File: config.mk
export PLATFORM = ihp-sg13g2
export DESIGN_NAME = linear_interp_upsampler_flat
export DESIGN_NICKNAME = d
export VERILOG_FILES = /design/src/rtl/interp_pkg.sv /design/src/rtl/linear_interp_upsampler_if.sv /design/src/rtl/interp_sample_buffer.sv /design/src/rtl/linear_interp_upsampler.sv /design/src/flat_wrapper.sv
export SDC_FILE = /design/constraint.sdc
export NUM_CORES = 1
export LEC_CHECK = 0
export BUFFER_PORTS_ARGS = -buffer_cell sg13g2_buf_4
export CORE_MARGIN = 17
export CORE_UTILIZATION = 25
export CTS_CLUSTER_DIAMETER = 60
export DETAILED_ROUTE_END_ITERATION = 7
export PLACE_DENSITY_LB_ADDON = 0.15
export SETUP_SLACK_MARGIN = 0.3
export SLEW_MARGIN = 10
export SYNTH_ARGS = -nofsm -noshare
export SYNTH_HDL_FRONTEND = slang
export SYNTH_SLANG_ARGS = --single-unit
File: constraint.sdc
create_clock -name clk -period 3.4 [get_ports clk]
set_input_delay 0.51 -clock clk [delete_from_list [all_inputs] [get_ports clk]]
set_output_delay 0.51 -clock clk [all_outputs]
set_load 0.005 [all_outputs]
File: src/rtl/interp_pkg.sv
// rtl/interp_pkg.sv - shared types and helpers for the linear interpolation upsampler
package interp_pkg;

    typedef enum logic {
        IDLE = 1'b0,
        RAMP = 1'b1
    } interp_state_t;

    localparam int unsigned DEFAULT_SIGNALWIDTH = 16;
    localparam int unsigned DEFAULT_STEPBITS    = 8;
    localparam int unsigned DEFAULT_N           = 32'd1 << DEFAULT_STEPBITS;

    // Offset-binary zero level for a bus of the given width.
    function automatic int unsigned midscale(input int unsigned width);
        return 32'd1 << (width - 1);
    endfunction

    // Number of clocks a segment takes to reach its target.
    function automatic int unsigned n_steps(input int unsigned stepbits);
        return 32'd1 << stepbits;
    endfunction

endpackage

File: src/rtl/linear_interp_upsampler_if.sv
// rtl/linear_interp_upsampler_if.sv - sample input handshake between producer and upsampler
interface linear_interp_upsampler_if #(
    parameter int signalwidth = 16
);
    logic [signalwidth-1:0] in_d;
    logic                   in_valid;
    logic                   in_ready;

    modport master (
        output in_d,
        output in_valid,
        input  in_ready
    );

    modport slave (
        input  in_d,
        input  in_valid,
        output in_ready
    );
endinterface

File: src/rtl/interp_sample_buffer.sv
// rtl/interp_sample_buffer.sv - one-entry sample holding register with valid/ready handshake
module interp_sample_buffer #(
    parameter int signalwidth = 16
) (
    input  logic                   clk,
    input  logic                   reset,
    input  logic [signalwidth-1:0] in_d,
    input  logic                   in_valid,
    output logic                   in_ready,
    input  logic                   pop,
    output logic [signalwidth-1:0] buf_data,
    output logic                   buf_valid
);

    // Ready only while empty; a pop frees the slot for the following cycle.
    assign in_ready = !buf_valid;

    // Capture on transfer, release on pop (the two never coincide: pop needs a full slot).
    always_ff @(posedge clk) begin
        if (reset) begin
            buf_data  <= '0;
            buf_valid <= 1'b0;
        end else if (in_valid && in_ready) begin
            buf_data  <= in_d;
            buf_valid <= 1'b1;
        end else if (pop) begin
            buf_valid <= 1'b0;
        end
    end

endmodule

File: src/rtl/linear_interp_upsampler.sv
// rtl/linear_interp_upsampler.sv - linear ramp between consecutive samples, feeding a DAC d input
module linear_interp_upsampler
    import interp_pkg::*;
#(
    parameter int signalwidth = 16,
    parameter int stepbits    = 8
) (
    input  logic                          clk,
    input  logic                          reset,
    linear_interp_upsampler_if.slave      s_in,
    output logic [signalwidth-1:0]        q,
    output logic                          underrun
);

    localparam int AW = signalwidth + stepbits;
    localparam int unsigned N = n_steps(stepbits);
    localparam logic [signalwidth-1:0] MID = signalwidth'(midscale(signalwidth));

    interp_state_t           state, state_next;
    logic [AW-1:0]           acc, acc_next, acc_sum;
    logic signed [signalwidth:0] delta, delta_next, seg_delta;
    logic signed [AW-1:0]    delta_ext;
    logic [stepbits-1:0]     phase, phase_next;
    logic [signalwidth-1:0]  target, target_next;
    logic                    underrun_next;
    logic                    last_step;
    logic                    pop;
    logic [signalwidth-1:0]  buf_data;
    logic                    buf_valid;

    interp_sample_buffer #(
        .signalwidth(signalwidth)
    ) u_buf (
        .clk      (clk),
        .reset    (reset),
        .in_d     (s_in.in_d),
        .in_valid (s_in.in_valid),
        .in_ready (s_in.in_ready),
        .pop      (pop),
        .buf_data (buf_data),
        .buf_valid(buf_valid)
    );

    // The per-clock increment is the segment difference; N additions land exactly on target.
    assign delta_ext = AW'(delta);
    assign acc_sum   = acc + $unsigned(delta_ext);
    assign seg_delta = $signed({1'b0, buf_data}) - $signed({1'b0, target});
    assign last_step = (phase == stepbits'(N - 1));
    assign q         = acc[AW-1:stepbits];

    // Next-state and datapath decisions: load a new segment, step the ramp, or flag an underrun.
    always_comb begin
        state_next    = state;
        acc_next      = acc;
        phase_next    = phase;
        target_next   = target;
        delta_next    = delta;
        underrun_next = 1'b0;
        pop           = 1'b0;
        case (state)
            IDLE: begin
                if (buf_valid) begin
                    target_next = buf_data;
                    delta_next  = seg_delta;
                    phase_next  = '0;
                    pop         = 1'b1;
                    state_next  = RAMP;
                end
            end
            RAMP: begin
                acc_next   = acc_sum;
                phase_next = phase + 1'b1;
                if (last_step) begin
                    if (buf_valid) begin
                        target_next = buf_data;
                        delta_next  = seg_delta;
                        pop         = 1'b1;
                    end else begin
                        delta_next    = '0;
                        underrun_next = 1'b1;
                        state_next    = IDLE;
                    end
                end
            end
            default: begin
                state_next = IDLE;
            end
        endcase
    end

    // Register the FSM and datapath; reset parks the output at midscale.
    always_ff @(posedge clk) begin
        if (reset) begin
            state    <= IDLE;
            acc      <= {MID, {stepbits{1'b0}}};
            phase    <= '0;
            target   <= MID;
            delta    <= '0;
            underrun <= 1'b0;
        end else begin
            state    <= state_next;
            acc      <= acc_next;
            phase    <= phase_next;
            target   <= target_next;
            delta    <= delta_next;
            underrun <= underrun_next;
        end
    end

endmodule
File: src/flat_wrapper.sv
// flat-port wrapper written by rule: the top's interface ports become plain ports
module linear_interp_upsampler_flat import interp_pkg::*;
#(
    parameter int signalwidth = 16,
    parameter int stepbits    = 8
)
  (clk, reset, q, underrun, s_in_in_d, s_in_in_valid, s_in_in_ready);
  linear_interp_upsampler_if #(.signalwidth(signalwidth)) s_in_i ();
  input  logic clk;
  input  logic reset;
  output logic [signalwidth-1:0] q;
  output logic underrun;
  input wire logic [$bits(s_in_i.in_d)-1:0] s_in_in_d;
  input wire logic [$bits(s_in_i.in_valid)-1:0] s_in_in_valid;
  output wire logic [$bits(s_in_i.in_ready)-1:0] s_in_in_ready;
  assign s_in_i.in_d = s_in_in_d;
  assign s_in_i.in_valid = s_in_in_valid;
  assign s_in_in_ready = s_in_i.in_ready;
  linear_interp_upsampler #(.signalwidth(signalwidth), .stepbits(stepbits)) u_core (.clk(clk), .reset(reset), .s_in(s_in_i), .q(q), .underrun(underrun));
endmodule
==> results of run 1 <==
[state kept, by name (all words and copies together), names as in the netlist]
register / flops
u_core.u_buf.buf_data: 16
u_core.phase: 8
u_core.u_buf.buf_valid: 1
u_core.underrun: 1
u_core.state: 1
u_core.delta: 17
u_core.target: 16
u_core.acc: 24
[critical path: cells and delay by family, from the launching register on]
family | cells | cell delay [ns]
compound gates | 5 | 1.06
simple gates | 4 | 0.43
mux | 2 | 0.40
flops | 1 | 0.22
[through the flow]
| stage | setup WS, ns | area, um2 | hold WS (ns) |
|---|---|---|---|
| final | 1.17 | 11100 | 0.291 |
| after global routing | 0.982 | 11100 | 0.311 |
| after CTS | 1.16 | 11100 | 0.289 |
| after detailed placement | 1.15 | 10300 | 0.281 |
| after global placement | 1.20 | 10300 | 0.276 |
| after floorplan | 1.52 | 10100 | 0.262 |
[metal layers]
metal | up-vias | track usage, % | wire length, um
Metal5 | - | 0 | 14
Metal4 | 4 | 0.0250 | 110
Metal3 | 36 | 7.89 | 7720
Metal2 | 1818 | 9.96 | 8440
Metal1 | 2367 | - | -
[worst max path at each step]
stage / slack, ns / depth (start not counted) / startpoint / endpoint
global placement: 1.20 / 11 / u_core.delta[1] / u_core.acc[21]
CTS: 1.16 / 11 / u_core.delta[1] / u_core.acc[21]
floorplan: 1.52 / 11 / u_core.acc[0] / u_core.acc[21]
detailed placement: 1.15 / 11 / u_core.delta[1] / u_core.acc[21]
global route: 0.98 / 11 / u_core.delta[1] / u_core.acc[21]
finish: 1.17 / 11 / u_core.delta[1] / u_core.acc[21]
[report_power, final]
group | internal (W) | switching [W]
combinational | 0.0000824 | 0.000108
clock | 0.000714 | 0.000333
sequential | 0.00138 | 0.0000346
total | 0.00218 | 0.000476
[cells in the final DEF, fill, tap and decap left out, types with 24 or more instances in the layout]
master / Yosys / routed
a21oi_1: 44 / 44
a22oi_1: 37 / 37
buf_1: 53 / 26
buf_4: 2 / 36
dfrbpq_1: 84 / 84
inv_1: 56 / 68
nand2_1: 74 / 74
nor2_1: 72 / 72
o21ai_1: 26 / 26
tiehi: 1 / 84
xnor2_1: 40 / 40
xor2_1: 24 / 24
[kinds of logic (layout without fill, tap and decap cells)]
| group | after synthesis | in the layout | synth area share (%) |
|---|---|---|---|
| xor gates and xnor gates | 64 | 64 | 9.79 |
| buffers and inverters | 114 | 147 | 8.22 |
| and+or+nand+nor | 265 | 265 | 23.4 |
| muxes | 12 | 12 | 2.33 |
| AOI/OAI and AO/OA | 120 | 120 | 12.8 |
| other | 1 | 84 | 0.0764 |
| DFF | 84 | 84 | 43.3 |
[layout make-up]
type,instances,share of cell area [%]
clock inverter,12,0.586
clock buffer,17,6.72
timing repair buffer,62,6.38
sequential,84,36.9
inverter,56,2.73
multi-input combinational,461,41.2
tie,84,5.47
==> key figures, run 1 <==
Status
  • Status: finished, violations left
  • Failing checks: max-fanout violations

Synthesis
  • Post-synthesis cell type count: 34
  • Most frequent cell after synthesis: dfrbpq_1
  • Ranking of synthesized cells by area: dfrbpq_1 43%, xnor2_1 6.1%, nand2_1 5.7%
  • Seq/Total Area, Yosys: about 43%
  • Mapped cell area: ~0.0095 mm2
  • Synthesized area per cell: approximately 14 um2
  • Top FF cell, synth: dfrbpq_1
  • Post-synth top area share: 43.3%
  • Cell taking the most area after synthesis: dfrbpq_1
  • Number of synthesized register bits: 84
  • Syn. warnings: 1
  • Leading cell types by count after synthesis: 84 x dfrbpq_1, 74 x nand2_1, 72 x nor2_1
  • Gate count of the mapped netlist: between 600 and 700

Setup path
  • Worst path slowest cell: a221oi_1
  • Worst Path Max Fanout: 4
  • CP Launch Type: flip-flop
  • Slowest stage delay, CP: 0.37 ns
  • Reg2Reg Setup Slack: 1.17 ns
  • Worst r2r path cells: 11
  • Reg2reg end: u_core.acc[21]
  • Reg2Reg Launch Point: u_core.delta[1]
  • Arr. time, crit path: 2.41 ns
  • CP Capture Type: flip-flop
  • CP required: 3.58 ns
  • Crit path cell chain: nand2_1 > a21oi_2 > a221oi_1 > a221oi_1 > a22oi_1 > nand3_1 > nand3_1 > o21ai_1 > mux2_2 > nor2_2 > mux2_1
  • Crit Path Category: flip-flop to flip-flop

Detailed routing
  • Post-route ant nets: 0
  • Routed via count: approximately 4200
  • Wire per inst: between 20 and 25 um
  • Iteration-0 DRC Markers: 109
  • DRT Pass-1 Iters: 4
  • Drt total wl: 16300 um
  • Via/cell ratio: 5.44
  • DRC violations left: 0

Placed design
  • RePlAce Congestion: 0.479
  • Input/output buffers: 36
  • Placed cells: approximately 750
  • Placed wire-length estimate: 12800 um

Clocking
  • Clock buffer depth: 2
  • CTS root buf: buf_8
  • Worst skew pair latency: 0.30 ns
  • CTS HTree Levels: 4
  • Clk sink count: 84
  • Postcts setup bufs: 0
  • Clock slew at reported path FFs: 0.03 ns
  • CTS buffer count: 17
  • CTS resizes: 0
  • Hold-fix buffers, CTS: 0
  • CTS tree: built

Min path
  • Hold Path Origin: u_core.phase[7]
  • Hold Path Stages: 2
  • Hold endpoint: u_core.phase[7]
  • Hold Crit Class: flip-flop to flip-flop

Floorplanning
  • I/O Pins: 37
  • Die H: 229 um
  • Row count: 51
  • Tap cell count: 0
  • Die width: between 200 and 250 um
  • Core ar.: 0.0375 mm2
  • Die area: 0.0524 mm2
  • Initial Utilization: 25.3%

Power and ir drop
  • Worst IR Drop VDD: 0.0429 V
  • Pwr dens: 239 mW/mm2
  • Leak: approximately 1700 nW
  • Total power: ~0.0027 W

Final layout
  • Ant diodes: 0
  • Area grow syn2layout: 17.4%
  • Multi-input combinational cell area: 0.00459 mm2
  • Ratio of cells with drive above 1 in the final layout: 7.60%
  • Final core utilization: 29.7%
  • Final cell count without fillers: 776
  • Seq. cell area: roughly 0.004 mm2
  • Filler instances: 2578
  • Nets: around 790

Timing
  • Fmax achieved: 0.449 GHz
  • Final slew viol count: 0
  • Fin. Hold Viols: 0
  • Max-fanout violation count: 1
  • Headroom to the max-slew limit: 84.3%
  • RSZ-0062 raised after global routing: no
  • Worst-margin pin slew: 0.394 ns
  • Setup TNS: 0 ns
  • Clock skew: ~0.0046 ns
  • Ratio of final minimum period to clock period: 65.4%
  • Final-report setup violation count: 0
  • Minimum clock period: between 2 and 2.5 ns

Global routing
  • Initial antenna violation count: 0
  • Largest net degree at the start of global routing: 17
  • Vias in the first global route: 4513
  • First-pass GRT wire length: around 27000 um
  • Grt ovf: 0
  • Total GRT Usage: under 10%

Flow run
  • Max-cap violations: 0
Power figures use the tool's default switching activity.
==> run 2, diff against run 1 <==
==> constraint.sdc (replaced) <==
create_clock -name clk -period 1.95 [get_ports clk]
set_input_delay 0.2925 -clock clk [delete_from_list [all_inputs] [get_ports clk]]
set_output_delay 0.2925 -clock clk [all_outputs]
set_load 0.005 [all_outputs]
==> run 2 against run 1 <==
Compared with the run above: combinational power grew 100%; the flow still finishes with violations (max-fanout violations); first-iteration DRC count increased by 4.6%; clock skew grew 0.0022 ns; global-route usage is essentially flat; register-to-register slack got worse by 1.0 ns; highest routed layer is now Metal4; largest cell class unchanged; worst hold slack worse by 0.14 ns.
==> key figures, run 2 (synthesis results as in run 1) <==
Timing
  • Ratio of final minimum period to clock period: 93.2% (+28 points)
  • Minimum clock period: 1.82 ns (-0.408 ns)
  • Headroom to the max-slew limit: 91.4% (+7.1 points)
  • RSZ-0062 raised after global routing: yes
  • Fin. Hold Viols: 0 (unchanged)
  • Final-report setup violation count: 0 (unchanged)
  • Final slew viol count: 0 (unchanged)
  • Fmax achieved: 0.550 GHz (+22%)
  • Setup TNS: 0 ns (unchanged)
  • Worst-margin pin slew: 0.216 ns (-0.178 ns)
  • Max-fanout violation count: 1 (unchanged)
  • Clock skew: 0.00684 ns (+0.00224 ns)
  • Hold Slack: 0.155 ns (-0.136 ns)

Setup path
  • CP Launch Type: flip-flop
  • Worst Path Max Fanout: 5 (+1)
  • WP buf/inv: 3 (+3)
  • Reg2Reg Launch Point: u_core.acc[1]
  • Worst path slowest cell: dfrbpq_2
  • CP required: 2.12 ns (-1.46 ns)
  • Arr. time, crit path: 1.99 ns (-0.42 ns)
  • CP Capture Type: flip-flop
  • Delay-heaviest family, CP: compound AO/OA/AOI/OAI gates
  • Slowest stage delay, CP: 0.19 ns (-0.18 ns)
  • Crit Path Category: flip-flop to flip-flop
  • Critical path startpoint: u_core.acc[1]
  • Crit path cell chain: nand2_2 > a21oi_2 > a221oi_1 > a221oi_1 > buf_2 > o21ai_1 > nand3_1 > buf_1 > nand4_1 > nand4_1 > buf_2 > mux2_1 > xnor2_1 > nor2_1

Clocking
  • Clk sink count: 84 (unchanged)
  • CTS buffer count: 17 (unchanged)
  • CTS HTree Levels: 4 (unchanged)
  • Clock slew at reported path FFs: 0.03 ns (about the same)
  • CTS tree: built
  • Clock buffer depth: 2 (unchanged)
  • CTS root buf: buf_8
  • Worst skew pair latency: 0.30 ns (about the same)

Placed design
  • Placed wire-length estimate: 12800 um (+0.53%)
  • Placed cells: 763 (+2.1%)
  • RePlAce Congestion: 0.481 (+0.54%)
  • Total placed instance area: 0.0105 mm2 (+1.4%)
  • Input/output buffers: 36 (unchanged)

Power and ir drop
  • Leak: 1640 nW (-2.2%)
  • Pwr dens: 393 mW/mm2 (+65%)
  • Worst IR Drop VDD: 0.00481 V (-89%)

Global routing
  • First-pass GRT wire length: 27300 um (+0.50%)
  • Vias in the first global route: 4636 (+2.7%)
  • Initial antenna violation count: 0 (unchanged)
  • Total GRT Usage: 4.44% (+0.017 points)
  • Grt ovf: 0 (unchanged)
  • Largest net degree at the start of global routing: 17 (unchanged)

Final layout
  • Commonest cells after routing, fill and taps aside: 84 x tiehi, 73 x buf_1, 68 x inv_1, 68 x nand2_1, 67 x dfrbpq_1
  • Max FFs per register: 24 (unchanged)
  • Nets: 848 (+8.0%)
  • Ratio of cells with drive above 1 in the final layout: 15.1% (+7.5 points)
  • Area grow syn2layout: 25.2%
  • Filler instances: 2549 (-1.1%)
  • Ant diodes: 0 (unchanged)
  • Reg with most FFs: u_core.acc
  • Biggest regs: u_core.acc: 24 flops, u_core.delta: 17 flops
  • Leading cell type in the layout, fill and taps excluded: tiehi
  • Final cell count without fillers: 839 (+8.1%)
  • Layout Cell Area excl Fill: 0.0119 mm2 (+6.7%)

Floorplanning
  • Die H: 229 um (unchanged)
  • Tap cell count: 0 (unchanged)
  • Die width: 229 um (unchanged)
  • Die area: 0.0524 mm2 (unchanged)
  • Initial Utilization: 25.3% (unchanged)
  • Core ar.: 0.0375 mm2 (unchanged)
  • Row count: 51 (unchanged)
  • I/O Pins: 37 (unchanged)

Status
  • Failing checks: max-fanout violations
  • Status: finished, violations left

Detailed routing
  • Metal2 wire length: 8780 um (+4.0%)
  • DRC violations left: 0 (unchanged)
  • Wire per inst: 20.2 um (-3.9%)
  • Via/cell ratio: 5.30 (-2.6%)
  • Routed via count: 4449 (+5.3%)
  • Post-route ant nets: 0 (unchanged)
  • Drt total wl: 16900 um (+3.9%)
  • Highest Signal Layer: Metal4
  • DRT Pass-1 Iters: 4 (unchanged)
  • Iteration-0 DRC Markers: 114 (+4.6%)
  • WL Metal3: 8020 um (+3.9%)
  • Routed wl Metal4: 131 um (+19%)

Min path
  • Hold Crit Class: input pin to flip-flop
  • Hold Path Origin: reset

Flow run
  • Max-cap violations: 0 (unchanged)
-- run 2: changes by cell type in the layout (fill, tap and decap cells not counted), sizes merged --
cell	delta
buf	+63
-- run 2: path summary, 6_finish.rpt --
path,cells after the start,endpoint,slack [ns]
min,2,u_core.acc[12],0.16
max reg2reg,14,u_core.acc[18],0.13
max,14,u_core.acc[18],0.13
min reg2reg,2,u_core.phase[7],0.29
-- run 2: area by class of cell --
class	count	area, um2	area share [%]
multi-input combinational	461	4760	40.0
sequential	84	4150	34.9
timing repair buffer	125	1260	10.6
clock buffer	17	749	6.30
tie	84	610	5.13
inverter	56	305	2.56
clock inverter	12	65.3	0.549
-- run 2: timing repair --
| item | 4_1_cts | 5_1_grt |
|---|---|---|
| setup endpoints to repair | 50 | 50 |
| hold buffers | 0 | 0 |
| resized for setup | 36 | 24 |
| setup buffers | 23 | 24 |
| pin swaps | 27 | 35 |
-- run 2: power by group --
group          switching, W  total [W]  internal (W)
logic              0.000210   0.000382      0.000172
clock network      0.000576    0.00182       0.00125
registers         0.0000542    0.00247       0.00242
total              0.000840    0.00468       0.00384
-- run 2: layer usage --
metal,up-vias,GRT usage [%]
Metal5,-,0
Metal4,0,0
Metal3,25,7.92
Metal2,1928,10.0
Metal1,2496,-
-- run 2: per-stage QoR --
step | util [%] | worst slack [ns] | power (W)
after floorplan | - | 0.0905 | 0.00274
after global placement | 28.0 | 0.0514 | 0.00284
after detailed placement | 28.0 | 0.0153 | 0.00284
after CTS | 30.9 | 0.137 | 0.00473
after global routing | 31.7 | -0.0475 | 0.00486
final | 31.7 | 0.132 | 0.00468
==> run 3, diff against run 2 <==
--- a/config.mk
+++ b/config.mk
@@ -11,7 +11,7 @@
 export CTS_CLUSTER_DIAMETER = 60
 export DETAILED_ROUTE_END_ITERATION = 7
 export PLACE_DENSITY_LB_ADDON = 0.15
-export SETUP_SLACK_MARGIN = 0.3
+export SETUP_SLACK_MARGIN = 0.5
 export SLEW_MARGIN = 10
 export SYNTH_ARGS = -nofsm -noshare
 export SYNTH_HDL_FRONTEND = slang
==> run 3 against run 2 <==
Compared with the run above: the flow finishes with violations (max-fanout violations, negative setup slack); wire length is 7.4% higher; sequential power hardly changed; first-iteration DRC count increased by 34%; flip-flop and latch count did not move; die area unchanged; total power rose by 0.92%; cell count grew 7.0%; final area rose by 4.4%; global-route usage up 0.26 points; critical path depth is 9 higher.
==> key figures, run 3 (synthesis results as in run 1) <==
Timing
  • Minimum clock period: 1.99 ns (+0.174 ns)
  • Setup TNS: -0.0420 ns (-0.0420 ns)
  • RSZ-0062 raised after global routing: yes
  • Final slew viol count: 0 (unchanged)
  • Fmax achieved: 0.502 GHz (-8.8%)
  • Worst-margin pin slew: 0.259 ns (+0.0428 ns)
  • Fin. Hold Viols: 0 (unchanged)
  • Crit path setup slack, layout: -0.0420 ns (-0.174 ns)
  • Max-fanout violation count: 1 (unchanged)
  • Ratio of final minimum period to clock period: 102% (+8.9 points)
  • Headroom to the max-slew limit: 89.7% (-1.7 points)
  • Final-report setup violation count: 1 (+1)
  • Hold Slack: 0.157 ns (+0.00212 ns)
  • Clock skew: 0.0117 ns (+0.00487 ns)

Power and ir drop
  • Worst IR Drop VDD: 0.00767 V (+60%)
  • Total power: 0.00472 W (+0.92%)
  • Leak: 1620 nW (-1.4%)
  • Pwr dens: 380 mW/mm2 (-3.3%)

Setup path
  • Crit Path Category: flip-flop to flip-flop
  • Critical path startpoint: u_core.acc[1]
  • Critical Path Stages: 23 (+9)
  • CP Launch Type: flip-flop
  • Worst r2r path cells: 23 (+9)
  • CP Capture Type: flip-flop
  • WP buf/inv: 17 (+14)
  • Worst path slowest cell: dfrbpq_2
  • Reg2Reg Launch Point: u_core.acc[1]
  • Cell repeated most along the worst path: buf_2
  • Reg2reg end: u_core.acc[2]
  • Crit path cell chain: nand2_2 > a21oi_2 > buf_1 > buf_2 > buf_2 > buf_1 > buf_1 > buf_2 > buf_2 > buf_1 > buf_2 > buf_2 > buf_2 > buf_1 > buf_1 > buf_2 > buf_2 > buf_2 > buf_2 > xor2_1 > nand2_1 > xor2_1 > nor2_1
  • Arr. time, crit path: 2.17 ns (+0.18 ns)
  • CP endpoint: u_core.acc[2]
  • Slowest stage delay, CP: 0.20 ns (about the same)
  • Delay-heaviest family, CP: buffers and inverters
  • Reg2Reg Setup Slack: -0.04 ns (-0.17 ns)
  • CP required: 2.12 ns (about the same)
  • Worst Path Max Fanout: 3 (-2)

Clocking
  • Clk sink count: 84 (unchanged)
  • Worst skew pair latency: 0.30 ns (about the same)
  • Clock slew at reported path FFs: 0.03 ns (about the same)
  • CTS tree: built
  • Hold-fix buffers, CTS: 0 (unchanged)
  • CTS root buf: buf_8
  • CTS buffer count: 17 (unchanged)
  • CTS HTree Levels: 4 (unchanged)
  • Clock buffer depth: 2 (unchanged)

Placed design
  • RePlAce Congestion: 0.484 (+0.62%)
  • Total placed instance area: 0.0105 mm2 (+0.40%)
  • Input/output buffers: 36 (unchanged)
  • Worst Setup Slack post-DPL: 0.0119 ns (-0.00336 ns)
  • Placed wire-length estimate: 12700 um (-1.1%)

Final layout
  • Leading cell type in the layout, fill and taps excluded: buf_1
  • Reg with most FFs: u_core.acc
  • Area grow syn2layout: 30.7%
  • Max FFs per register: 24 (unchanged)
  • Biggest regs: u_core.acc: 24 flops, u_core.delta: 17 flops
  • Nets: 904 (+6.6%)
  • Ratio of cells with drive above 1 in the final layout: 15.3% (+0.12 points)
  • Layout Cell Area excl Fill: 0.0124 mm2 (+4.4%)
  • Commonest cells after routing, fill and taps aside: 121 x buf_1, 84 x tiehi, 68 x inv_1, 68 x dfrbpq_1
  • Ant diodes: 0 (unchanged)

Floorplanning
  • Die area: 0.0524 mm2 (unchanged)
  • Die H: 229 um (unchanged)
  • Core ar.: 0.0375 mm2 (unchanged)
  • Row count: 51 (unchanged)
  • Die width: 229 um (unchanged)
  • Initial Utilization: 25.3% (unchanged)
  • Tap cell count: 0 (unchanged)
  • I/O Pins: 37 (unchanged)

Detailed routing
  • Wire per inst: 20.2 um (+0.34%)
  • Via/cell ratio: 5.27 (-0.54%)
  • Drt total wl: 18200 um (+7.4%)
  • DRC violations left: 0 (unchanged)
  • DRT Pass-1 Iters: 4 (unchanged)
  • Iteration-0 DRC Markers: 153 (+34%)
  • Routed via count: 4736 (+6.5%)
  • Post-route ant nets: 0 (unchanged)

Status
  • Failing checks: max-fanout violations, negative setup slack
  • Status: finished, violations left

Flow run
  • Max-cap violations: 0 (unchanged)

Global routing
  • Total GRT Usage: 4.70% (+0.26 points)
  • Grt ovf: 0 (unchanged)
  • Initial antenna violation count: 0 (unchanged)
  • Largest net degree at the start of global routing: 17 (unchanged)
  • First-pass GRT wire length: 29000 um (+6.2%)
  • Vias in the first global route: 4872 (+5.1%)

Min path
  • Hold Crit Class: input pin to flip-flop
[run 3: tightest hold or removal path: cells and delay by family]
family	cells	cell delay [ns]
AOI/OAI and AO/OA	1	0.05
and+or+nand+nor	1	0.03
buffers and inverters	1	0.06
[run 3: power breakdown]
part / internal [W] / switching, W / total [W]
sequential: 0.00242 / 0.0000570 / 0.00247
clock: 0.00126 / 0.000589 / 0.00185
combinational: 0.000179 / 0.000213 / 0.000392
[run 3: area by class of cell]
| class | instances | area, um2 |
|---|---|---|
| Clock buffer | 20 | 771 |
| Clock inverter | 12 | 65.3 |
| Fill cell | 2509 | 25100 |
| Inverter | 56 | 305 |
| Multi-Input combinational cell | 461 | 4760 |
| Sequential cell | 84 | 4140 |
| Tie cell | 84 | 610 |
| Timing Repair Buffer | 181 | 1750 |
[run 3: metal layers]
| metal | track usage, % | vias up | wire (um) |
|---|---|---|---|
| Metal5 | 0 | - | 0 |
| Metal4 | 0.0333 | 0 | 436 |
| Metal3 | 7.84 | 83 | 8100 |
| Metal2 | 11.3 | 2045 | 9640 |
| Metal1 | - | 2608 | - |
[run 3: how the worst min path moves through the flow]
stage / from / endpoint / cells after the start
global route: s_in_in_d[15] / u_core.u_buf.buf_data[15] / 3
CTS: s_in_in_d[10] / u_core.u_buf.buf_data[10] / 3
floorplan: u_core.phase[7] / u_core.phase[7] / 2
global placement: u_core.phase[7] / u_core.phase[7] / 2
detailed placement: u_core.phase[7] / u_core.phase[7] / 2
finish: s_in_in_d[11] / u_core.u_buf.buf_data[11] / 3
[run 3: metrics by stage]
| stage | util [%] | std cells |
|---|---|---|
| finish | 33.1 | 898 |
| global route | 33.1 | 898 |
| CTS | 32.6 | 886 |
| detailed placement | 28.1 | 762 |
| global placement | 28.1 | 762 |
| floorplan | - | 743 |
[run 3: what timing repair did]
item | in CTS | in global routing
endpoints found under the hold margin | 0 | 0
resized for setup | 46 | 23
pin swaps | 44 | 22
setup buffers | 92 | 12
endpoints found under the setup margin | 52 | 57
